The PDK used here is ASAP7 with modified .lib files: the timing, capacitance and power values were changed, while the .lef, .gds and wire RC files are unchanged. All results below are for the modified .lib, and differ from what the original PDK gives.

===== src/rtl/mult_issue_pkg.sv =====
// Shared types and constants for the multiplier issue controller.
package mult_issue_pkg;

  localparam int ARG_W          = 16;
  localparam int RES_W          = 32;
  localparam int TMO_W          = 8;
  localparam int DEF_FIFO_DEPTH = 4;
  localparam int DEF_TIMEOUT    = 255;

  typedef enum logic [1:0] {
    IDLE     = 2'd0,
    REQ      = 2'd1,
    WAIT_RES = 2'd2
  } issue_state_t;

  typedef struct packed {
    logic [ARG_W-1:0] arg_a;
    logic [ARG_W-1:0] arg_b;
    logic [1:0]       inj_err;
  } operand_entry_t;

  // Even parity of an operand, optionally inverted to inject an error.
  function automatic logic arg_parity(input logic [ARG_W-1:0] arg, input logic inj);
    return (^arg) ^ inj;
  endfunction

endpackage


===== src/rtl/mult_issue_ctrl_if.sv =====
// Operand stream, multiplier handshake and result stream of the issue controller.
interface mult_issue_ctrl_if;
  import mult_issue_pkg::*;

  logic             in_valid;
  logic             in_ready;
  logic [ARG_W-1:0] in_arg_a;
  logic [ARG_W-1:0] in_arg_b;
  logic [1:0]       in_inj_err;

  logic [ARG_W-1:0] mult_arg_a;
  logic             mult_arg_a_parity;
  logic [ARG_W-1:0] mult_arg_b;
  logic             mult_arg_b_parity;
  logic             mult_req;
  logic             mult_ack;
  logic [RES_W-1:0] mult_result;
  logic             mult_result_parity;
  logic             mult_result_rdy;
  logic             mult_arg_parity_error;

  logic             out_valid;
  logic             out_ready;
  logic [RES_W-1:0] out_result;
  logic             out_arg_err;
  logic             out_res_par_err;
  logic             out_timeout;

  // Controller side.
  modport master (
    input  in_valid, in_arg_a, in_arg_b, in_inj_err,
    input  mult_ack, mult_result, mult_result_parity, mult_result_rdy, mult_arg_parity_error,
    input  out_ready,
    output in_ready,
    output mult_arg_a, mult_arg_a_parity, mult_arg_b, mult_arg_b_parity, mult_req,
    output out_valid, out_result, out_arg_err, out_res_par_err, out_timeout
  );

  // Environment side (producer, multiplier and consumer).
  modport slave (
    output in_valid, in_arg_a, in_arg_b, in_inj_err,
    output mult_ack, mult_result, mult_result_parity, mult_result_rdy, mult_arg_parity_error,
    output out_ready,
    input  in_ready,
    input  mult_arg_a, mult_arg_a_parity, mult_arg_b, mult_arg_b_parity, mult_req,
    input  out_valid, out_result, out_arg_err, out_res_par_err, out_timeout
  );

endinterface


===== src/rtl/mult_issue_fifo.sv =====
// Small synchronous FIFO of operand entries; depth must be a power of two.
module mult_issue_fifo
  import mult_issue_pkg::*;
#(
  parameter int DEPTH = DEF_FIFO_DEPTH
) (
  input  logic                     clk,
  input  logic                     rst,
  input  logic                     push,
  input  logic                     pop,
  input  operand_entry_t           wr_data,
  output operand_entry_t           rd_data,
  output logic [$clog2(DEPTH):0]   count,
  output logic                     full,
  output logic                     empty
);
  localparam int PW = $clog2(DEPTH);
  localparam logic [PW:0] DEPTH_C = (PW+1)'(DEPTH);

  operand_entry_t mem_q [DEPTH];
  operand_entry_t mem_d [DEPTH];
  logic [PW-1:0]  wr_ptr_q, wr_ptr_d;
  logic [PW-1:0]  rd_ptr_q, rd_ptr_d;
  logic [PW:0]    count_q, count_d;
  logic           do_push_s, do_pop_s;

  assign full      = (count_q == DEPTH_C);
  assign empty     = (count_q == {(PW+1){1'b0}});
  assign count     = count_q;
  assign rd_data   = mem_q[rd_ptr_q];
  assign do_push_s = push & ~full;
  assign do_pop_s  = pop & ~empty;

  // Next-state for storage, pointers (wrap naturally) and occupancy.
  always_comb begin
    mem_d    = mem_q;
    wr_ptr_d = wr_ptr_q;
    rd_ptr_d = rd_ptr_q;
    count_d  = count_q;
    if (do_push_s) begin
      mem_d[wr_ptr_q] = wr_data;
      wr_ptr_d        = wr_ptr_q + {{(PW-1){1'b0}}, 1'b1};
    end else begin
      wr_ptr_d = wr_ptr_q;
    end
    if (do_pop_s) begin
      rd_ptr_d = rd_ptr_q + {{(PW-1){1'b0}}, 1'b1};
    end else begin
      rd_ptr_d = rd_ptr_q;
    end
    case ({do_push_s, do_pop_s})
      2'b10:   count_d = count_q + {{PW{1'b0}}, 1'b1};
      2'b01:   count_d = count_q - {{PW{1'b0}}, 1'b1};
      default: count_d = count_q;
    endcase
  end

  // FIFO state registers with synchronous clear.
  always_ff @(posedge clk) begin
    if (rst) begin
      mem_q    <= '{default: '0};
      wr_ptr_q <= {PW{1'b0}};
      rd_ptr_q <= {PW{1'b0}};
      count_q  <= {(PW+1){1'b0}};
    end else begin
      mem_q    <= mem_d;
      wr_ptr_q <= wr_ptr_d;
      rd_ptr_q <= rd_ptr_d;
      count_q  <= count_d;
    end
  end

endmodule


===== src/rtl/mult_issue_ctrl.sv =====
// Issue stage for the signed multiplier: buffers operands, runs the req/ack
// handshake one operation at a time and returns results in order with
// parity and watchdog status.
module mult_issue_ctrl
  import mult_issue_pkg::*;
#(
  parameter int FIFO_DEPTH = DEF_FIFO_DEPTH,
  parameter int TIMEOUT    = DEF_TIMEOUT
) (
  input  logic              clk,
  input  logic              rst,
  mult_issue_ctrl_if.master bus,
  output logic              busy
);
  localparam int CNT_W = $clog2(FIFO_DEPTH) + 1;
  localparam logic [TMO_W-1:0] TMO_LAST = TMO_W'(TIMEOUT - 1);

  issue_state_t     state_q, state_d;
  logic [ARG_W-1:0] arg_a_q, arg_a_d, arg_b_q, arg_b_d;
  logic             par_a_q, par_a_d, par_b_q, par_b_d;
  logic             req_q, req_d;
  logic             pend_q, pend_d;
  logic [TMO_W-1:0] tmo_cnt_q, tmo_cnt_d;
  logic             out_valid_q, out_valid_d;
  logic [RES_W-1:0] out_result_q, out_result_d;
  logic             out_arg_err_q, out_arg_err_d;
  logic             out_res_par_err_q, out_res_par_err_d;
  logic             out_timeout_q, out_timeout_d;

  logic             fifo_push_s, fifo_pop_s, fifo_full_s, fifo_empty_s;
  logic [CNT_W-1:0] fifo_count_s;
  operand_entry_t   fifo_wr_s, fifo_rd_s;
  logic             slot_free_s;

  assign fifo_wr_s   = '{arg_a: bus.in_arg_a, arg_b: bus.in_arg_b, inj_err: bus.in_inj_err};
  assign fifo_push_s = bus.in_valid & ~fifo_full_s;
  assign slot_free_s = ~out_valid_q | bus.out_ready;

  mult_issue_fifo #(.DEPTH(FIFO_DEPTH)) u_fifo (
    .clk     (clk),
    .rst     (rst),
    .push    (fifo_push_s),
    .pop     (fifo_pop_s),
    .wr_data (fifo_wr_s),
    .rd_data (fifo_rd_s),
    .count   (fifo_count_s),
    .full    (fifo_full_s),
    .empty   (fifo_empty_s)
  );

  // Issue FSM: pop into the argument registers, track the multiplier
  // handshake and fill the output register on result or watchdog abort.
  always_comb begin
    state_d           = state_q;
    arg_a_d           = arg_a_q;
    arg_b_d           = arg_b_q;
    par_a_d           = par_a_q;
    par_b_d           = par_b_q;
    req_d             = req_q;
    tmo_cnt_d         = tmo_cnt_q;
    out_result_d      = out_result_q;
    out_arg_err_d     = out_arg_err_q;
    out_res_par_err_d = out_res_par_err_q;
    out_timeout_d     = out_timeout_q;
    fifo_pop_s        = 1'b0;
    // Entries become issuable one cycle after they land, so an accepted
    // operand always spends a full cycle in the FIFO.
    pend_d            = (fifo_count_s != {CNT_W{1'b0}});
    if (out_valid_q && bus.out_ready) begin
      out_valid_d = 1'b0;
    end else begin
      out_valid_d = out_valid_q;
    end
    case (state_q)
      IDLE: begin
        if (pend_q && !fifo_empty_s && slot_free_s) begin
          fifo_pop_s = 1'b1;
          arg_a_d    = fifo_rd_s.arg_a;
          arg_b_d    = fifo_rd_s.arg_b;
          par_a_d    = arg_parity(fifo_rd_s.arg_a, fifo_rd_s.inj_err[0]);
          par_b_d    = arg_parity(fifo_rd_s.arg_b, fifo_rd_s.inj_err[1]);
          req_d      = 1'b1;
          tmo_cnt_d  = {TMO_W{1'b0}};
          state_d    = REQ;
        end else begin
          state_d = IDLE;
        end
      end
      REQ: begin
        if (bus.mult_ack) begin
          req_d     = 1'b0;
          tmo_cnt_d = {TMO_W{1'b0}};
          state_d   = WAIT_RES;
        end else if (tmo_cnt_q == TMO_LAST) begin
          req_d             = 1'b0;
          out_valid_d       = 1'b1;
          out_result_d      = {RES_W{1'b0}};
          out_arg_err_d     = 1'b0;
          out_res_par_err_d = 1'b0;
          out_timeout_d     = 1'b1;
          state_d           = IDLE;
        end else begin
          tmo_cnt_d = tmo_cnt_q + 8'd1;
        end
      end
      WAIT_RES: begin
        if (bus.mult_result_rdy) begin
          out_valid_d       = 1'b1;
          out_result_d      = bus.mult_result;
          out_arg_err_d     = bus.mult_arg_parity_error;
          out_res_par_err_d = ((^bus.mult_result) ^ bus.mult_result_parity) & ~bus.mult_arg_parity_error;
          out_timeout_d     = 1'b0;
          state_d           = IDLE;
        end else if (tmo_cnt_q == TMO_LAST) begin
          out_valid_d       = 1'b1;
          out_result_d      = {RES_W{1'b0}};
          out_arg_err_d     = 1'b0;
          out_res_par_err_d = 1'b0;
          out_timeout_d     = 1'b1;
          state_d           = IDLE;
        end else begin
          tmo_cnt_d = tmo_cnt_q + 8'd1;
        end
      end
      default: begin
        req_d   = 1'b0;
        state_d = IDLE;
      end
    endcase
  end

  // Controller registers; reset aborts any operation in flight.
  always_ff @(posedge clk) begin
    if (rst) begin
      state_q           <= IDLE;
      arg_a_q           <= {ARG_W{1'b0}};
      arg_b_q           <= {ARG_W{1'b0}};
      par_a_q           <= 1'b0;
      par_b_q           <= 1'b0;
      req_q             <= 1'b0;
      pend_q            <= 1'b0;
      tmo_cnt_q         <= {TMO_W{1'b0}};
      out_valid_q       <= 1'b0;
      out_result_q      <= {RES_W{1'b0}};
      out_arg_err_q     <= 1'b0;
      out_res_par_err_q <= 1'b0;
      out_timeout_q     <= 1'b0;
    end else begin
      state_q           <= state_d;
      arg_a_q           <= arg_a_d;
      arg_b_q           <= arg_b_d;
      par_a_q           <= par_a_d;
      par_b_q           <= par_b_d;
      req_q             <= req_d;
      pend_q            <= pend_d;
      tmo_cnt_q         <= tmo_cnt_d;
      out_valid_q       <= out_valid_d;
      out_result_q      <= out_result_d;
      out_arg_err_q     <= out_arg_err_d;
      out_res_par_err_q <= out_res_par_err_d;
      out_timeout_q     <= out_timeout_d;
    end
  end

  assign bus.in_ready          = ~fifo_full_s;
  assign bus.mult_arg_a        = arg_a_q;
  assign bus.mult_arg_b        = arg_b_q;
  assign bus.mult_arg_a_parity = par_a_q;
  assign bus.mult_arg_b_parity = par_b_q;
  assign bus.mult_req          = req_q;
  assign bus.out_valid         = out_valid_q;
  assign bus.out_result        = out_result_q;
  assign bus.out_arg_err       = out_arg_err_q;
  assign bus.out_res_par_err   = out_res_par_err_q;
  assign bus.out_timeout       = out_timeout_q;
  assign busy                  = (state_q != IDLE) | ~fifo_empty_s;

endmodule

===== src/flat_wrapper.sv =====
// flat-port wrapper written by rule: the top's interface ports become plain ports
module mult_issue_ctrl_flat import mult_issue_pkg::*;
#(
  parameter int FIFO_DEPTH = DEF_FIFO_DEPTH,
  parameter int TIMEOUT    = DEF_TIMEOUT
)
  (clk, rst, busy, bus_in_valid, bus_in_arg_a, bus_in_arg_b, bus_in_inj_err, bus_mult_ack, bus_mult_result, bus_mult_result_parity, bus_mult_result_rdy, bus_mult_arg_parity_error, bus_out_ready, bus_in_ready, bus_mult_arg_a, bus_mult_arg_a_parity, bus_mult_arg_b, bus_mult_arg_b_parity, bus_mult_req, bus_out_valid, bus_out_result, bus_out_arg_err, bus_out_res_par_err, bus_out_timeout);
  mult_issue_ctrl_if bus_i ();
  input  logic clk;
  input  logic rst;
  output logic busy;
  input wire logic [$bits(bus_i.in_valid)-1:0] bus_in_valid;
  input wire logic [$bits(bus_i.in_arg_a)-1:0] bus_in_arg_a;
  input wire logic [$bits(bus_i.in_arg_b)-1:0] bus_in_arg_b;
  input wire logic [$bits(bus_i.in_inj_err)-1:0] bus_in_inj_err;
  input wire logic [$bits(bus_i.mult_ack)-1:0] bus_mult_ack;
  input wire logic [$bits(bus_i.mult_result)-1:0] bus_mult_result;
  input wire logic [$bits(bus_i.mult_result_parity)-1:0] bus_mult_result_parity;
  input wire logic [$bits(bus_i.mult_result_rdy)-1:0] bus_mult_result_rdy;
  input wire logic [$bits(bus_i.mult_arg_parity_error)-1:0] bus_mult_arg_parity_error;
  input wire logic [$bits(bus_i.out_ready)-1:0] bus_out_ready;
  output wire logic [$bits(bus_i.in_ready)-1:0] bus_in_ready;
  output wire logic [$bits(bus_i.mult_arg_a)-1:0] bus_mult_arg_a;
  output wire logic [$bits(bus_i.mult_arg_a_parity)-1:0] bus_mult_arg_a_parity;
  output wire logic [$bits(bus_i.mult_arg_b)-1:0] bus_mult_arg_b;
  output wire logic [$bits(bus_i.mult_arg_b_parity)-1:0] bus_mult_arg_b_parity;
  output wire logic [$bits(bus_i.mult_req)-1:0] bus_mult_req;
  output wire logic [$bits(bus_i.out_valid)-1:0] bus_out_valid;
  output wire logic [$bits(bus_i.out_result)-1:0] bus_out_result;
  output wire logic [$bits(bus_i.out_arg_err)-1:0] bus_out_arg_err;
  output wire logic [$bits(bus_i.out_res_par_err)-1:0] bus_out_res_par_err;
  output wire logic [$bits(bus_i.out_timeout)-1:0] bus_out_timeout;
  assign bus_i.in_valid = bus_in_valid;
  assign bus_i.in_arg_a = bus_in_arg_a;
  assign bus_i.in_arg_b = bus_in_arg_b;
  assign bus_i.in_inj_err = bus_in_inj_err;
  assign bus_i.mult_ack = bus_mult_ack;
  assign bus_i.mult_result = bus_mult_result;
  assign bus_i.mult_result_parity = bus_mult_result_parity;
  assign bus_i.mult_result_rdy = bus_mult_result_rdy;
  assign bus_i.mult_arg_parity_error = bus_mult_arg_parity_error;
  assign bus_i.out_ready = bus_out_ready;
  assign bus_in_ready = bus_i.in_ready;
  assign bus_mult_arg_a = bus_i.mult_arg_a;
  assign bus_mult_arg_a_parity = bus_i.mult_arg_a_parity;
  assign bus_mult_arg_b = bus_i.mult_arg_b;
  assign bus_mult_arg_b_parity = bus_i.mult_arg_b_parity;
  assign bus_mult_req = bus_i.mult_req;
  assign bus_out_valid = bus_i.out_valid;
  assign bus_out_result = bus_i.out_result;
  assign bus_out_arg_err = bus_i.out_arg_err;
  assign bus_out_res_par_err = bus_i.out_res_par_err;
  assign bus_out_timeout = bus_i.out_timeout;
  mult_issue_ctrl #(.FIFO_DEPTH(FIFO_DEPTH), .TIMEOUT(TIMEOUT)) u_core (.clk(clk), .rst(rst), .bus(bus_i), .busy(busy));
endmodule

===== config.mk =====
export PLATFORM = asap7
export DESIGN_NAME = mult_issue_ctrl_flat
export DESIGN_NICKNAME = d
export VERILOG_FILES = /design/src/rtl/mult_issue_pkg.sv /design/src/rtl/mult_issue_ctrl_if.sv /design/src/rtl/mult_issue_fifo.sv /design/src/rtl/mult_issue_ctrl.sv /design/src/flat_wrapper.sv
export SDC_FILE = /design/constraint.sdc
export NUM_CORES = 1
export LEC_CHECK = 0
export BC_NLDM_LIB_FILES = /design/modified/asap7sc7p5t_AO_RVT_FF_nldm_211120.lib /design/modified/asap7sc7p5t_INVBUF_RVT_FF_nldm_220122.lib /design/modified/asap7sc7p5t_OA_RVT_FF_nldm_211120.lib /design/modified/asap7sc7p5t_SIMPLE_RVT_FF_nldm_211120.lib /design/modified/asap7sc7p5t_SEQ_RVT_FF_nldm_220123.lib
export BUFFER_PORTS_ARGS = -buffer_cell BUFx3_ASAP7_75t_R
export CAP_MARGIN = 20
export CELL_PAD_IN_SITES_DETAIL_PLACEMENT = 2
export CELL_PAD_IN_SITES_GLOBAL_PLACEMENT = 2
export CORE_AREA = 1 1 21.1 21.3
export CORNER = BC
export DETAILED_ROUTE_END_ITERATION = 10
export DIE_AREA = 0 0 22.1 22.3
export PLACE_DENSITY = 0.86
export SLEW_MARGIN = 20
export SYNTH_ARGS = -nofsm -noshare
export SYNTH_HDL_FRONTEND = slang
export SYNTH_SLANG_ARGS = --single-unit

===== constraint.sdc =====
# times in ps, capacitances in fF
create_clock -name clk -period 460 [get_ports clk]
set_input_delay 115 -clock clk [delete_from_list [all_inputs] [get_ports clk]]
set_output_delay 115 -clock clk [all_outputs]
set_load 2 [all_outputs]

===== asap7_excerpts/config.mk =====
# Some lines of asap7/config.mk
# A value set with ?= is a default, which the design's own settings replace.
export DONT_USE_CELLS          = *x1p*_ASAP7* *xp*_ASAP7*
export DONT_USE_CELLS          += SDF* ICG*
export IO_PLACER_H             ?= M4
export IO_PLACER_V             ?= M5
export MIN_ROUTING_LAYER       ?= M2
export MIN_CLK_ROUTING_LAYER   ?= M4
export MAX_ROUTING_LAYER       ?= M7

===== asap7_excerpts/tech.lef =====
# Some lines of asap7/lef/asap7_tech_1x_201209.lef
LAYER M1
  TYPE ROUTING ;
  DIRECTION VERTICAL ;
  PITCH 0.036 ;
  WIDTH 0.018 ;
END M1
LAYER M2
  TYPE ROUTING ;
  DIRECTION HORIZONTAL ;
  WIDTH 0.018 ;
  PITCH 0.045 0.036 ;
END M2
LAYER M3
  TYPE ROUTING ;
  DIRECTION VERTICAL ;
  PITCH 0.036 ;
  WIDTH 0.018 ;
END M3
LAYER M4
  TYPE ROUTING ;
  DIRECTION HORIZONTAL ;
  PITCH 0.048 ;
  WIDTH 0.024 ;
END M4
LAYER M5
  TYPE ROUTING ;
  DIRECTION VERTICAL ;
  PITCH 0.048 ;
  WIDTH 0.024 ;
END M5
LAYER M6
  TYPE ROUTING ;
  DIRECTION HORIZONTAL ;
  PITCH 0.064 ;
  WIDTH 0.032 ;
END M6
LAYER M7
  TYPE ROUTING ;
  DIRECTION VERTICAL ;
  PITCH 0.064 ;
  WIDTH 0.032 ;
  TYPE ROUTING ;
  DIRECTION VERTICAL ;
END M7
# Some lines of asap7/lef/asap7sc7p5t_28_R_1x_220121a.lef
SITE asap7sc7p5t
  CLASS CORE ;
  SIZE 0.054 BY 0.270 ;
END asap7sc7p5t

===== asap7_excerpts/setRC.tcl =====
# Some lines of asap7/setRC.tcl
# Resistance in kohm and capacitance in fF, per um of wire. Final timing uses extracted values instead.
set_layer_rc -layer M2 -resistance 4.62311E-02 -capacitance 1.84542E-01
set_layer_rc -layer M3 -resistance 3.63251E-02 -capacitance 1.53955E-01
set_layer_rc -layer M4 -resistance 2.03083E-02 -capacitance 1.89434E-01
set_layer_rc -layer M5 -resistance 1.93005E-02 -capacitance 1.71593E-01
set_layer_rc -layer M6 -resistance 1.18619E-02 -capacitance 1.76146E-01
set_layer_rc -layer M7 -resistance 1.25311E-02 -capacitance 1.47030E-01
set_wire_rc -signal -resistance 3.23151E-02 -capacitance 1.73323E-01
set_wire_rc -clock -resistance 5.13971E-02 -capacitance 1.44549E-01

===== asap7_excerpts/modified/cells.lib =====
/* modified .lib: these are not the original PDK's values */
/* An excerpt, not the whole library; the values are the modified ones that the flow read. Cells:
   for some kinds of gate, the type with the most instances after synthesis (run 1). Some cells of
   the worst setup path after layout (run 1) are included. Some of that path's arcs have their delay
   table, with only the index points near the path's slews and loads. Of an arc's conditions, only
   those that set its delay on the path are kept. Further tables are examples, with their first few
   index points only. All files have the units and conditions of the first. Other cells, attributes
   and tables are omitted. */
/* /design/modified/asap7sc7p5t_AO_RVT_FF_nldm_211120.lib (modified) */
library (asap7sc7p5t_AO_RVT_FF_nldm_211120) {
  delay_model : table_lookup;
  capacitive_load_unit (1,ff);
  leakage_power_unit : "1pW";
  time_unit : "1ps";
  voltage_unit : "1V";
  nom_voltage : 0.77;
  lu_table_template (delay_template_7x7_x1) {
    variable_1 : input_net_transition;
    variable_2 : total_output_net_capacitance;
  }
  power_lut_template (power_template_7x7_x1) {
    variable_1 : input_transition_time;
    variable_2 : total_output_net_capacitance;
  }
  cell (AO211x2_ASAP7_75t_R) {
    area : 0.23328;
    leakage_power () {
      value : 56.1312;
    }
    pin (Y) {
      direction : output;
      function : "(A1 * A2) + (B) + (C)";
      timing () {
        related_pin : "C";
        timing_sense : positive_unate;
        timing_type : combinational;
        when : "(A1 * !A2 * !B)";
        cell_fall (delay_template_7x7_x1) {
          index_1 ("40, 80");
          index_2 ("1.44, 2.88, 5.76");
          values ( \
            "17.5016, 19.3714, 22.4514", \
            "21.3921, 23.2907, 26.3893" \
          );
        }
      }
      internal_power () {
        related_pin : "C";
        when : "(!A1 * !A2 * !B)";
        rise_power (power_template_7x7_x1) {
          index_1 ("5, 10");
          index_2 ("1.44, 2.88, 5.76");
          values ( \
            "0.343312, 0.360173, 0.380974", \
            "0.323437, 0.339064, 0.359834" \
          );
        }
      }
    }
    pin (A1) {
      direction : input;
      capacitance : 1.04899;
    }
    pin (A2) {
      direction : input;
      capacitance : 0.994018;
    }
    pin (B) {
      direction : input;
      capacitance : 0.948973;
    }
    pin (C) {
      direction : input;
      capacitance : 0.991268;
    }
  }
}
/* /design/modified/asap7sc7p5t_INVBUF_RVT_FF_nldm_220122.lib (modified) */
library (asap7sc7p5t_INVBUF_RVT_FF_nldm_211120) {
  lu_table_template (delay_template_7x7_x1) {
    variable_1 : input_net_transition;
    variable_2 : total_output_net_capacitance;
  }
  cell (BUFx2_ASAP7_75t_R) {
    area : 0.0729;
    leakage_power () {
      value : 66.1037;
    }
    pin (Y) {
      direction : output;
      function : "A";
      timing () {
        related_pin : "A";
        timing_sense : positive_unate;
        timing_type : combinational;
        cell_rise (delay_template_7x7_x1) {
          index_1 ("5, 10, 20");
          index_2 ("1.44, 2.88");
          values ( \
            "7.95646, 9.3904", \
            "8.9125, 10.3428", \
            "10.6068, 12.0281" \
          );
        }
      }
    }
    pin (A) {
      direction : input;
      capacitance : 0.611665;
    }
  }
  cell (INVx1_ASAP7_75t_R) {
    area : 0.04374;
    leakage_power () {
      value : 17.2866;
    }
    pin (Y) {
      direction : output;
      function : "!A";
    }
    pin (A) {
      direction : input;
      capacitance : 0.96404;
    }
  }
  cell (INVx8_ASAP7_75t_R) {
    area : 0.1458;
    pin (Y) {
      direction : output;
      function : "!A";
      timing () {
        related_pin : "A";
        timing_sense : negative_unate;
        timing_type : combinational;
        cell_rise (delay_template_7x7_x1) {
          index_1 ("80, 160, 320");
          index_2 ("92.16, 184.32, 368.64");
          values ( \
            "39.5047, 60.179, 101.183", \
            "52.8928, 77.7095, 119.096", \
            "71.424, 104.48, 154.245" \
          );
        }
      }
    }
    pin (A) {
      direction : input;
      capacitance : 7.22116;
    }
  }
}
/* /design/modified/asap7sc7p5t_OA_RVT_FF_nldm_211120.lib (modified) */
library (asap7sc7p5t_OA_RVT_FF_nldm_211120) {
  lu_table_template (delay_template_7x7_x1) {
    variable_1 : input_net_transition;
    variable_2 : total_output_net_capacitance;
  }
  power_lut_template (power_template_7x7_x1) {
    variable_1 : input_transition_time;
    variable_2 : total_output_net_capacitance;
  }
  cell (OA211x2_ASAP7_75t_R) {
    area : 0.11664;
    leakage_power () {
      value : 68.1194;
    }
    pin (Y) {
      direction : output;
      function : "(A1 * B * C) + (A2 * B * C)";
      timing () {
        related_pin : "C";
        timing_sense : positive_unate;
        timing_type : combinational;
        when : "(A1 * A2 * B)";
        cell_fall (delay_template_7x7_x1) {
          index_1 ("5, 10");
          index_2 ("1.44, 2.88");
          values ( \
            "14.6576, 16.226", \
            "15.4821, 17.0577" \
          );
        }
      }
      internal_power () {
        related_pin : "C";
        when : "(!A1 * A2 * B)";
        rise_power (power_template_7x7_x1) {
          index_1 ("5, 10, 20");
          index_2 ("1.44, 2.88, 5.76");
          values ( \
            "0.391831, 0.402074, 0.41784", \
            "0.388197, 0.398094, 0.413996", \
            "0.383687, 0.392048, 0.396924" \
          );
        }
      }
    }
    pin (A1) {
      direction : input;
      capacitance : 0.665634;
    }
    pin (A2) {
      direction : input;
      capacitance : 0.701615;
    }
    pin (B) {
      direction : input;
      capacitance : 0.537531;
    }
    pin (C) {
      direction : input;
      capacitance : 0.550131;
    }
  }
}
/* /design/modified/asap7sc7p5t_SIMPLE_RVT_FF_nldm_211120.lib (modified) */
library (asap7sc7p5t_SIMPLE_RVT_FF_nldm_250407) {
  lu_table_template (delay_template_7x7) {
    variable_1 : input_net_transition;
    variable_2 : total_output_net_capacitance;
  }
  cell (AND2x2_ASAP7_75t_R) {
    area : 0.08748;
    cell_leakage_power : 83.1644;
    leakage_power () {
      value : 83.1644;
    }
    pin (Y) {
      direction : output;
      function : "(A * B)";
    }
    pin (A) {
      direction : input;
      capacitance : 0.588148;
    }
    pin (B) {
      direction : input;
      capacitance : 0.600091;
    }
  }
  cell (AND3x4_ASAP7_75t_R) {
    area : 0.20412;
    pin (Y) {
      direction : output;
      function : "(A * B * C)";
      timing () {
        related_pin : "C";
        timing_sense : positive_unate;
        timing_type : combinational;
        cell_fall (delay_template_7x7) {
          index_1 ("5, 10");
          index_2 ("2.88, 5.76");
          values ( \
            "12.6566, 14.2574", \
            "13.7118, 15.3089" \
          );
        }
      }
    }
    pin (A) {
      direction : input;
      capacitance : 1.12867;
    }
    pin (B) {
      direction : input;
      capacitance : 1.08234;
    }
    pin (C) {
      direction : input;
      capacitance : 1.11924;
    }
  }
  cell (NAND2x1_ASAP7_75t_R) {
    area : 0.08748;
    cell_leakage_power : 42.3532;
    leakage_power () {
      value : 42.3532;
    }
    pin (Y) {
      direction : output;
      function : "(!A) + (!B)";
      timing () {
        related_pin : "A";
        timing_sense : negative_unate;
        timing_type : combinational;
        cell_rise (delay_template_7x7) {
          index_1 ("5, 10");
          index_2 ("0.72, 1.44, 2.88");
          values ( \
            "3.95502, 4.97617, 6.96114", \
            "4.79093, 5.81818, 7.81667" \
          );
        }
      }
    }
    pin (A) {
      direction : input;
      capacitance : 1.1653;
    }
    pin (B) {
      direction : input;
      capacitance : 1.16699;
    }
  }
  cell (NOR2x1_ASAP7_75t_R) {
    area : 0.08748;
    cell_leakage_power : 36.2396;
    leakage_power () {
      value : 36.2396;
    }
    pin (Y) {
      direction : output;
      function : "(!A * !B)";
      timing () {
        related_pin : "A";
        timing_sense : negative_unate;
        timing_type : combinational;
        cell_rise (delay_template_7x7) {
          index_1 ("5, 10, 20");
          index_2 ("0.72, 1.44");
          values ( \
            "5.62883, 7.19599", \
            "6.63989, 8.25707", \
            "7.94246, 9.87059" \
          );
        }
      }
    }
    pin (A) {
      direction : input;
      capacitance : 1.01318;
    }
    pin (B) {
      direction : input;
      capacitance : 1.0269;
    }
  }
  cell (OR3x1_ASAP7_75t_R) {
    area : 0.08748;
    cell_leakage_power : 32.763;
    leakage_power () {
      value : 32.763;
    }
    pin (Y) {
      direction : output;
      function : "(A) + (B) + (C)";
      timing () {
        related_pin : "A";
        timing_sense : positive_unate;
        timing_type : combinational;
        cell_rise (delay_template_7x7) {
          index_1 ("5, 10");
          index_2 ("0.72, 1.44");
          values ( \
            "5.29233, 6.39503", \
            "6.03787, 7.14196" \
          );
        }
      }
    }
    pin (A) {
      direction : input;
      capacitance : 0.712528;
    }
    pin (B) {
      direction : input;
      capacitance : 0.668374;
    }
    pin (C) {
      direction : input;
      capacitance : 0.704432;
    }
  }
  cell (XNOR2x2_ASAP7_75t_R) {
    area : 0.16038;
    cell_leakage_power : 112.686;
    leakage_power () {
      value : 112.686;
    }
    pin (Y) {
      direction : output;
      function : "(A * B) + (!A * !B)";
      timing () {
        related_pin : "A";
        timing_sense : non_unate;
        timing_type : combinational;
        cell_rise (delay_template_7x7) {
          index_1 ("5, 10");
          index_2 ("1.44, 2.88, 5.76");
          values ( \
            "16.5882, 18.4022, 21.6588", \
            "17.5126, 19.3308, 22.5842" \
          );
        }
      }
    }
    pin (A) {
      direction : input;
      capacitance : 1.51514;
    }
    pin (B) {
      direction : input;
      capacitance : 1.42008;
    }
  }
}
/* /design/modified/asap7sc7p5t_SEQ_RVT_FF_nldm_220123.lib (modified) */
library (asap7sc7p5t_SEQ_RVT_FF_nldm_220123) {
  lu_table_template (delay_template_7x7) {
    variable_1 : input_net_transition;
    variable_2 : total_output_net_capacitance;
  }
  power_lut_template (passive_power_template_7x1) {
    variable_1 : input_transition_time;
  }
  cell (DFFHQNx1_ASAP7_75t_R) {
    area : 0.2916;
    leakage_power () {
      value : 143.163;
    }
    pin (QN) {
      direction : output;
      function : "IQN";
    }
    pin (CLK) {
      direction : input;
      capacitance : 0.579431;
      internal_power () {
        when : "(!D * !QN)";
        fall_power (passive_power_template_7x1) {
          index_1 ("5, 10, 20");
          values ( \
            "0.802932, 0.796451, 0.790682" \
          );
        }
      }
    }
    pin (D) {
      direction : input;
      capacitance : 0.689698;
    }
    ff (IQN,IQNN) {
      clocked_on : "CLK";
      next_state : "!D";
    }
  }
  cell (DFFHQNx2_ASAP7_75t_R) {
    area : 0.30618;
    pin (QN) {
      direction : output;
      function : "IQN";
      timing () {
        related_pin : "CLK";
        timing_sense : non_unate;
        timing_type : rising_edge;
        cell_fall (delay_template_7x7) {
          index_1 ("5, 10, 20");
          index_2 ("23.04, 46.08");
          values ( \
            "70.7749, 97.0213", \
            "72.2322, 98.4386", \
            "74.7748, 100.982" \
          );
        }
      }
    }
    pin (CLK) {
      direction : input;
      capacitance : 0.579374;
    }
    pin (D) {
      direction : input;
      capacitance : 0.689924;
    }
    ff (IQN,IQNN) {
      clocked_on : "CLK";
      next_state : "!D";
    }
  }
}

(results with the modified .lib)
# Use of the excerpt's cells after synthesis (run 1)
[synth_cells_by_type]
columns = ["lib_cell", "count", "area_um2"]
rows = [
  ["DFFHQNx1", 225, 65.610],
  ["OA211x2", 203, 23.678],
  ["NAND2x1", 166, 14.522],
  ["INVx1", 106, 4.636],
  ["BUFx2", 79, 5.759],
  ["AND2x2", 72, 6.299],
  ["AO211x2", 63, 14.697],
  ["XNOR2x2", 27, 4.330],
  ["OR3x1", 23, 2.012],
  ["NOR2x1", 15, 1.312],
  ["AND3x4", 1, 0.204],
  ["INVx8", 1, 0.146],
  ["other types (24)", 235, 31.551],
  ["all cells", 1216, 174.756],
]

# Worst setup path after layout (run 1), arc by arc
# With extracted wires. A load is pins plus wire; the timer also models wire resistance, so a delay can differ from the table's value at that load.
[layout_path_start]
kind = "reg2reg"
launch_clk_at_ps = 43.7
[layout_path_arcs]
columns = ["lib_cell", "pins", "edge_in_out", "input_wire_delay_ps", "in_slew_ps", "load_fF", "cell_delay_ps"]
rows = [
  ["DFFHQNx2", "CLK to QN", "rise to fall", 0.0, 7.7, 29.83, 74.5],
  ["INVx8", "A to Y", "fall to rise", 6.7, 91.0, 105.45, 25.2],
  ["AOI211x1", "A2 to Y", "rise to fall", 63.7, 204.7, 2.76, 40.8],
  ["AO211x2", "C to Y", "fall to fall", 0.1, 49.0, 2.40, 19.4],
  ["OA211x2", "C to Y", "fall to fall", 0.5, 8.6, 1.05, 14.8],
  ["AO211x2", "B to Y", "fall to fall", 0.1, 5.5, 2.99, 14.1],
  ["AND3x4", "C to Y", "fall to fall", 0.7, 9.2, 2.03, 13.0],
  ["OA21x2", "A1 to Y", "fall to fall", 0.2, 4.9, 0.70, 8.5],
  ["AO221x1", "C to Y", "fall to fall", 0.1, 3.3, 0.82, 15.3],
]
[layout_capture]
arrival_time_ps = 341.3
required_ps = 499.4
path_slack_ps = 158.0

(results with the modified .lib)
==> flow_summary.yaml, run 1 <==
pwr:
  power.density_nw_per_um2: 12600
  p_switching_mw: 0.678
  power_leakage_nw: 92.9
  pwr-share-seq_pct: 40.3
  irDropWorstVdd_v: 0.00375
  p_int_mw: 1.72
  clkPwrFrac_pct: 25.1
  pwr-share-comb_pct: 34.6
  swShare_pct: 28.3
placement:
  dpl.hpwl_mm: 2.67
  gp_congestion: 0.543
  numPortBuffers: 146
  dp_slack_ps: 164
yosys:
  ys_seq_elements: 225
  synth_comb_area_leader: "compound AO/OA/AOI/OAI gates"
  synthAdderAreaFrac_pct: 0
  synthXorXnorAreaFrac_pct: 4.31
  synth_simple_gate_area_share_pct: 17.4
  yosys_warnings: 1
  synth_ff_type: "DFFHQNx1"
  yosysTopAreaCell: "DFFHQNx1"
  synth_fp_nets: 1290
  synth_compound_area_share_pct: 32.6
  ys_async_sr_fraction_pct: 0
  synthCells: 1216
  avgSynthCellArea_um2: 0.144
  syn_area_um2: 175
  synth_area_leaders: "DFFHQNx1 38%, OA211x2 14%, AO211x2 8.4%"
  synth_cell_types: 36
  synth_top_area_share_pct: 37.5
  ys_seq_area_share_pct: 37.5
floorplan:
  core-area_um2: 400
  fp.dieW_um: 22.1
  die_h_um: 22.3
  start_util_pct: 43.7
  ios: 147
  std_cell_rows: 74
  dieArea_um2: 493
route:
  drt_iter0_drc: 237
  vias_per_cell: 7.90
  route.detailed.drc: 0
  wl_mm: 3.88
  wl_per_cell_um: 2.66
  drt_pass1_iterations: 3
  vias: 11600
  antenna_left: 0
sta:
  maxSlewViolCount: 0
  rsz0062_at_grt: "no"
  setup_viol: 0
  fmax_mhz: 3310
  period_needed_ps: 302
  timing.final.crit_share_pct: 65.6
  fin_setup_tns_ps: 0
  hold_slack_ps: 36.7
  slew_headroom_pct: 36.0
  setup_ws_ps: 158
  hold_viol_final: 0
  worst_clock_skew_ps: 4.05
  worst_pin_slew_ps: 205
clock_tree:
  clk_path_buf_depth: 3
  cts_setup_buffers: 0
  htree_levels: 1
  clock-root-buffer: "BUFx4"
  cts_hold_buf: 0
  cts_sinks: 225
  clock_latency_ps: 45
  cts-buffers-inserted: 27
  cts.clk_slew.worst_paths_ps: 8
  cts_tree: "built"
  ctsResizeCount: 0
grt:
  grt_start_max_net_pins: 121
  grt_pass1_wl_mm: 5.99
  grt-ovfl-total: 0
  grtUsageTotal_pct: 9.28
  first_global_vias: 11100
hold_path:
  holdPathStages: 2
  hold_start: "u_core.bus.out_timeout"
  min_to: "u_core.bus.out_timeout"
  min_path_type: "register to register"
run_status:
  status: "complete, no violations"
critical_path:
  cp.arrival_ps: 341
  crit_fanout: 87
  rrSetupSlack_ps: 158
  required_ps: 499
  worstSetupPathType: "register to register"
  rr_startpoint: "u_core.u_fifo.rd_ptr_q[0]"
  regToRegEndpoint: "u_core.bus.mult_arg_a_parity"
  endpoint_kind: "register"
  worst_r2r_path_depth: 8
  critPathLaunchType: "register"
finish:
  seq_area_um2: 65.6
  multi_input_area_um2: 94.9
  drive_gt1_share_pct: 47.0
  nNetsFinal: 1374
  antenna_cells: 0
  fillerInstances: 2354
  area_growth_pct: 8.65
job:
  drv_cap: 0
cells in the final DEF (no fill, tap or decap), types with 3 or more instances in the layout:
master / instances
DFFHQNx1: 224
OA211x2: 203
NAND2x1: 166
BUFx3: 151
INVx1: 105
AND2x2: 72
AO211x2: 63
AOI211x1: 42
AO22x1: 35
XNOR2x2: 27
BUFx8: 24
OR3x1: 23
AO21x1: 21
AND2x4: 17
AND3x1: 15
NOR2x1: 15
OA21x2: 12
OAI21x1: 12
XNOR2x1: 11
OR2x2: 10
XOR2x2: 8
AOI21x1: 7
BUFx2: 7
BUFx4f: 6
OR4x1: 5
AO221x1: 5
INVx2: 4
BUFx6f: 4
OR5x1: 3
BUFx4: 3
flip-flops by register name (all words and copies together) (netlist names), 2 cells and up:
signal                  count
u_core.u_fifo.rd_ptr_q      2
u_core.u_fifo.wr_ptr_q      2
u_core.state_q              2
u_core.u_fifo.mem_q       136
u_core.bus.mult_arg_a      16
u_core.bus.mult_arg_b      16
u_core.tmo_cnt_q            8
u_core.bus.out_result      32
u_core.u_fifo.count         3
cell families (layout without fill, tap and decap cells):
group	after synthesis	in the layout
compound gates	405	405
simple gates	331	331
flops	225	225
buf+inv	209	307
xor+xnor	46	46
worst max path at each step:
stage	cells after the start	endpoint	slack, ps	start
6_report	8	u_core.bus.mult_arg_a_parity	158	u_core.u_fifo.rd_ptr_q[0]
5_1_grt	8	u_core.bus.mult_arg_a_parity	155	u_core.u_fifo.rd_ptr_q[0]
4_1_cts	3	busy	202	u_core.state_q[1]
3_5_place_dp	7	u_core.u_fifo.count[1]	164	bus_out_ready
3_3_place_gp	7	u_core.u_fifo.count[1]	166	bus_out_ready
2_1_floorplan	8	u_core.bus.out_res_par_err	214	bus_mult_result[31]
metrics by stage:
stage | utilization [%] | total power, mW | cells | area [µm²]
3_5_place_dp | 46.0 | 1.81 | 1419 | 184
3_3_place_gp | 45.8 | 1.80 | 1417 | 183
4_1_cts | 47.4 | 2.40 | 1462 | 190
6_report | 47.4 | 2.39 | 1462 | 190
5_1_grt | 47.4 | 2.45 | 1462 | 190
2_1_floorplan | - | 1.72 | 1216 | 175
synthesized netlist by cell type, types with 6 or more instances:
cell	instances
XOR2x2	8
BUFx6f	6
AOI21x1	7
XNOR2x2	27
AND2x2	72
NAND2x1	166
AND2x4	17
XNOR2x1	11
OA21x2	12
BUFx3	7
OR3x1	23
BUFx2	79
AND3x1	15
INVx1	106
DFFHQNx1	225
OR2x2	10
OA211x2	203
BUFx12f	7
NOR2x1	15
AO21x1	21
AOI211x1	42
AO211x2	63
AO22x1	35
OAI21x1	12
final cells by class:
| cell class | count | area share, % |
|---|---|---|
| Clock buffer | 40 | 3.01 |
| Clock inverter | 3 | 0.0921 |
| Multi-Input combinational cell | 782 | 50.0 |
| Sequential cell | 225 | 34.6 |
| Timing Repair Buffer | 157 | 7.54 |
| Tap cell | 148 | 2.27 |
| Inverter | 107 | 2.53 |
worst max-delay path, cell delays in order (launching register included):
cell and delay (ps):
DFFHQNx2 75, INVx8 25, AOI211x1 41, AO211x2 19
OA211x2 15, AO211x2 14, AND3x4 13, OA21x2 8
AO221x1 15
metal layers:
layer,up-vias,routed length (µm),track usage [%]
M1,4427,-,-
M5,0,91,1.82
M2,6569,1680,22.7
M6,0,0,0
M7,-,0,0
M3,463,1820,18.4
M4,98,286,2.22
power groups by stage:
stage	combinational [mW]	sequential, mW	clock [mW]
2_1_floorplan	0.749	0.972	0
3_3_place_gp	0.817	0.982	0
3_5_place_dp	0.824	0.983	0
4_1_cts	0.827	0.966	0.606
5_1_grt	0.856	0.967	0.630
6_report	0.829	0.965	0.601
(Power assumes the default switching activity.)
==> run 2: changes to the inputs <==
--- a/config.mk
+++ b/config.mk
@@ -10,11 +10,11 @@
 export CAP_MARGIN = 20
 export CELL_PAD_IN_SITES_DETAIL_PLACEMENT = 2
 export CELL_PAD_IN_SITES_GLOBAL_PLACEMENT = 2
-export CORE_AREA = 1 1 21.1 21.3
+export CORE_AREA = 1 1 22.9 23.1
 export CORNER = BC
 export DETAILED_ROUTE_END_ITERATION = 10
-export DIE_AREA = 0 0 22.1 22.3
-export PLACE_DENSITY = 0.86
+export DIE_AREA = 0 0 23.9 24.1
+export PLACE_DENSITY = 0.77
 export SLEW_MARGIN = 20
 export SYNTH_ARGS = -nofsm -noshare
 export SYNTH_HDL_FRONTEND = slang
==> constraint.sdc (replaced) <==
# times in ps, capacitances in fF
create_clock -name clk -period 250 [get_ports clk]
set_input_delay 62.5 -clock clk [delete_from_list [all_inputs] [get_ports clk]]
set_output_delay 62.5 -clock clk [all_outputs]
set_load 2 [all_outputs]
(results with the modified .lib)
==> flow_summary.yaml, run 2 (synthesis gave the netlist of run 1 again) <==
pwr:
  power_leakage_nw: 94.0
  clkPwrFrac_pct: 25.2
  pwr-share-comb_pct: 34.7
  p_int_mw: 3.16
  p_switching_mw: 1.24
  total_power_mw: 4.40
  pwr-share-seq_pct: 40.1
  swShare_pct: 28.2
  power.density_nw_per_um2: 23000
  irDropWorstVdd_v: 0.0103
floorplan:
  core-area_um2: 478
  std_cell_rows: 81
  fp.dieW_um: 23.9
  ios: 147
  start_util_pct: 36.5
  die_h_um: 24.1
  dieArea_um2: 576
sta:
  hold_viol_final: 0
  timing.final.crit_share_pct: 90.0
  maxSlewViolCount: 0
  fmax_mhz: 4450
  slew_headroom_pct: 50.6
  fin_setup_tns_ps: 0
  setup_ws_ps: 25.1
  worst_clock_skew_ps: 4.94
  rsz0062_at_grt: "no"
  period_needed_ps: 225
  setup_viol: 0
  worst_pin_slew_ps: 158
critical_path:
  path_depth: 9
  required_ps: 277
  cp_common_cell: "AOI211x1"
  cp.arrival_ps: 252
  cpLargestDelayFamily: "compound AO/OA/AOI/OAI gates"
  cp_num_buf_inv: 1
  rrSetupSlack_ps: 25
  worstSetupPathType: "register to register"
  crit_slowest_cell: "DFFHQNx2"
  endpoint_kind: "register"
  worst_r2r_path_depth: 9
  crit_chain: "BUFx6f, AND2x2, AOI211x1, AO211x2, AOI211x1, OR4x1, AND3x2, NOR2x1, AO221x1"
  critPathLaunchType: "register"
  cpPeakStageDelay_ps: 54
  crit_fanout: 57
grt:
  first_global_vias: 10800
  grt_pass1_wl_mm: 5.94
  grt_start_max_net_pins: 70
  grt-ovfl-total: 0
  grtUsageTotal_pct: 7.89
clock_tree:
  cts_tree: "built"
  clock_latency_ps: 40
  ctsResizeCount: 0
  clock-root-buffer: "BUFx8"
  clk_path_buf_depth: 3
  cts_sinks: 225
  htree_levels: 1
  cts_hold_buf: 0
  cts_setup_buffers: 0
  cts.clk_slew.worst_paths_ps: 12
  cts-buffers-inserted: 14
hold_path:
  holdPathStages: 3
  min_path_type: "input pin to register"
placement:
  numPortBuffers: 146
  dpl.hpwl_mm: 2.69
  gp_congestion: 0.537
  dp_slack_ps: 44.6
  dpl_cell_area_um2: 186
route:
  wl_mm: 3.86
  route.detailed.drc: 0
  vias_per_cell: 7.68
  wl_per_cell_um: 2.63
  drt_pass1_iterations: 4
  dr_wl_m3_mm: 1.78
  wl_m2_mm: 1.75
  drt_iter0_drc: 245
  wl_m4_um: 230
  antenna_left: 0
  vias: 11300
finish:
  regMostFlops: "u_core.u_fifo.mem_q"
  nNetsFinal: 1375
  largest_reg_flops: 136
  antenna_cells: 0
  drive_gt1_share_pct: 46.7
  fillerInstances: 2651
  area_growth_pct: 9.20
  final_cell_area_um2: 191
  layout_commonest_cell: "DFFHQNx1"
  final_cell_mix: "224 x DFFHQNx1, 203 x OA211x2, 166 x NAND2x1"
run_status:
  status: "complete, no violations"
job:
  drv_cap: 0
## run 2: cell types whose count changed in the layout (fill, tap and decap cells not counted)
cell / before / now
BUFx12f: 2 / 0
BUFx16f: 0 / 13
BUFx2: 7 / 4
BUFx3: 151 / 160
BUFx4: 3 / 0
BUFx4f: 6 / 1
BUFx6f: 4 / 11
BUFx8: 24 / 3
INVx2: 4 / 2
## run 2: stage by stage
step                instances  hold WS [ps]  util (%)
finish                   1469          30.2      39.9
global route             1469          26.6      39.9
CTS                      1469          28.3      39.9
detailed placement       1447          35.7      38.8
global placement         1447          35.7      38.8
floorplan                1216          36.8         -
## run 2: final cells by class
type	instances	area (µm²)	share of cell area [%]
inverters	107	4.80	2.51
well taps	162	4.72	2.48
clock buffers	21	5.10	2.67
clock inverters	1	0.0583	0.0306
flip-flops and latches	225	65.6	34.4
multi-input cells	782	94.9	49.7
repair buffers	171	15.6	8.17
## run 2: power groups by stage
| stage | sequential [mW] | combinational (mW) | clock, mW |
|---|---|---|---|
| floorplan | 1.79 | 1.38 | 0 |
| global placement | 1.80 | 1.51 | 0 |
| detailed placement | 1.80 | 1.53 | 0 |
| CTS | 1.77 | 1.53 | 1.12 |
| global route | 1.76 | 1.58 | 1.16 |
| finish | 1.76 | 1.53 | 1.11 |
## run 2: tightest hold or removal path: cells and delay by family
kind | cells | cell delay [ps]
simple gates | 1 | 4
buf+inv | 1 | 6
compound gates | 1 | 7
## run 2: path summary, 6_finish.rpt
| check | startpoint | endpoint |
|---|---|---|
| worst max-delay path | u_core.u_fifo.rd_ptr_q[0] | u_core.bus.mult_arg_b_parity |
| worst min-delay path | bus_out_ready | u_core.bus.out_valid |
| worst max register to register | u_core.u_fifo.rd_ptr_q[0] | u_core.bus.mult_arg_b_parity |
| worst min register to register | u_core.bus.out_timeout | u_core.bus.out_timeout |
## run 2: routing by layer
layer	GRT usage [%]	share of wire (%)
M4	1.91	6.0
M3	15.3	46
M6	0	0
M7	0	0
M2	19.8	45
M5	1.58	2.6
==> run 3: changes to the inputs <==
--- a/config.mk
+++ b/config.mk
@@ -10,11 +10,11 @@
 export CAP_MARGIN = 20
 export CELL_PAD_IN_SITES_DETAIL_PLACEMENT = 2
 export CELL_PAD_IN_SITES_GLOBAL_PLACEMENT = 2
-export CORE_AREA = 1 1 22.9 23.1
+export CORE_AREA = 1 1 21.1 21.3
 export CORNER = BC
 export DETAILED_ROUTE_END_ITERATION = 10
-export DIE_AREA = 0 0 23.9 24.1
-export PLACE_DENSITY = 0.77
+export DIE_AREA = 0 0 22.1 22.3
+export PLACE_DENSITY = 0.86
 export SLEW_MARGIN = 20
 export SYNTH_ARGS = -nofsm -noshare
 export SYNTH_HDL_FRONTEND = slang
==> constraint.sdc (replaced) <==
# times in ps, capacitances in fF
create_clock -name clk -period 280 [get_ports clk]
set_input_delay 70 -clock clk [delete_from_list [all_inputs] [get_ports clk]]
set_output_delay 70 -clock clk [all_outputs]
set_load 2 [all_outputs]
(results with the modified .lib)
==> flow_summary.yaml, run 3 (synthesis gave the netlist of run 1 again) <==
clock_tree:
  cts-buffers-inserted: 27
  ctsResizeCount: 0
  htree_levels: 1
  clk_path_buf_depth: 3
  clock_latency_ps: 46
  cts_setup_buffers: 0
  cts_hold_buf: 0
  clock-root-buffer: "BUFx4"
  cts_tree: "built"
  cts_sinks: 225
  cts.clk_slew.worst_paths_ps: 9
finish:
  regMostFlops: "u_core.u_fifo.mem_q"
  nNetsFinal: 1382
  final_cells: 1476
  fillerInstances: 2401
  layout_commonest_cell: "DFFHQNx1"
  largest_reg_flops: 136
  final_cell_mix: "224 x DFFHQNx1, 203 x OA211x2, 166 x NAND2x1"
  antenna_cells: 0
  area_growth_pct: 9.24
  drive_gt1_share_pct: 47.5
sta:
  fmax_mhz: 4490
  hold_viol_final: 0
  worst_clock_skew_ps: 3.67
  setup_viol: 0
  rsz0062_at_grt: "no"
  worst_pin_slew_ps: 140
  fin_setup_tns_ps: 0
  timing.final.crit_share_pct: 79.6
  period_needed_ps: 223
  maxSlewViolCount: 0
  slew_headroom_pct: 56.3
route:
  vias: 11600
  route.detailed.drc: 0
  wl_m2_mm: 1.62
  wl_m4_um: 310
  antenna_left: 0
  drt_pass1_iterations: 4
  wl_per_cell_um: 2.65
  vias_per_cell: 7.86
  wl_mm: 3.91
  dr_wl_m3_mm: 1.89
  drt_iter0_drc: 257
hold_path:
  hold_start: "bus_in_arg_b[1]"
  min_path_type: "input pin to register"
placement:
  dp_cells: 1427
  numPortBuffers: 146
  dpl.hpwl_mm: 2.68
  gp_congestion: 0.546
run_status:
  status: "complete, no violations"
floorplan:
  std_cell_rows: 74
  dieArea_um2: 493
  start_util_pct: 43.7
  fp.dieW_um: 22.1
  die_h_um: 22.3
  ios: 147
  core-area_um2: 400
critical_path:
  rr_startpoint: "u_core.u_fifo.rd_ptr_q[0]"
  cp-startpoint: "u_core.u_fifo.rd_ptr_q[0]"
  required_ps: 320
  endpoint_kind: "register"
  cp.arrival_ps: 263
  crit_fanout: 87
  rrSetupSlack_ps: 57
  critPathLaunchType: "register"
  worstSetupPathType: "register to register"
grt:
  grtUsageTotal_pct: 9.50
  grt-ovfl-total: 0
  first_global_vias: 11400
  grt_use_m2_pct: 22.6
  grt_pass1_wl_mm: 6.15
  grt_start_max_net_pins: 111
  busiest_layer: "M2"
  use_m4_pct: 2.60
  m3_usage_pct: 19.2
job:
  drv_cap: 0
pwr:
  power_leakage_nw: 93.3
  power.density_nw_per_um2: 20800
  irDropWorstVdd_v: 0.00493
## run 3: changes by cell type in the layout (fill, tap and decap cells not counted)
cell,before,now
BUFx8,3,24
BUFx16f,13,0
BUFx2,4,11
BUFx4f,1,8
BUFx6f,11,6
BUFx4,0,3
BUFx3,160,159
INVx2,2,3
INVx4,0,1
## run 3: through the flow
step / instance area [µm²] / worst slack, ps / util, % / hold slack (ps) / power [mW]
CTS: 191 / 61.6 / 47.7 / 30.1 / 4.00
global placement: 184 / 65.5 / 46.1 / 35.7 / 2.95
finish: 191 / 57.1 / 47.7 / 33.2 / 3.98
detailed placement: 184 / 62.0 / 46.1 / 37.0 / 2.96
floorplan: 175 / 79.2 / - / 36.8 / 2.83
global route: 191 / 49.1 / 47.7 / 29.5 / 4.08
## run 3: per-layer routing
metal / up-vias / share of wire [%]
M1: 4450 / -
M2: 6609 / 42
M3: 435 / 48
M4: 109 / 7.9
M5: 0 / 2.3
M6: 0 / 0
M7: - / 0
## run 3: area by class of cell
type | instances | area [µm²] | share of cell area, %
clock inverters | 3 | 0.204 | 0.107
multi-input cells | 782 | 94.9 | 49.7
repair buffers | 165 | 14.8 | 7.74
flip-flops and latches | 225 | 65.6 | 34.4
clock buffers | 46 | 6.24 | 3.27
well taps | 148 | 4.32 | 2.26
inverters | 107 | 4.80 | 2.51
## run 3: worst max-delay path, stage by stage (launching register included)
cell      delay, ps
DFFHQNx2         52
INVx8            23
AOI211x1         31
AO211x2          18
OA211x2          15
AO211x2          14
AND3x4           13
OA21x2            8
AO221x1          15
## run 3: power breakdown
part / total, mW / leakage, nW / switching [mW] / internal [mW]
Sequential: 1.58 / 35.1 / 0.0709 / 1.51
Combinational: 1.36 / 54.3 / 0.573 / 0.786
Clock: 1.04 / 3.91 / 0.483 / 0.557
## run 3: final timing paths
path,end,cells after the start
worst max-delay path,u_core.bus.mult_arg_a_parity,8
worst min-delay path,u_core.u_fifo.mem_q[105],2
worst max register to register,u_core.bus.mult_arg_a_parity,8
worst min register to register,u_core.bus.out_timeout,2
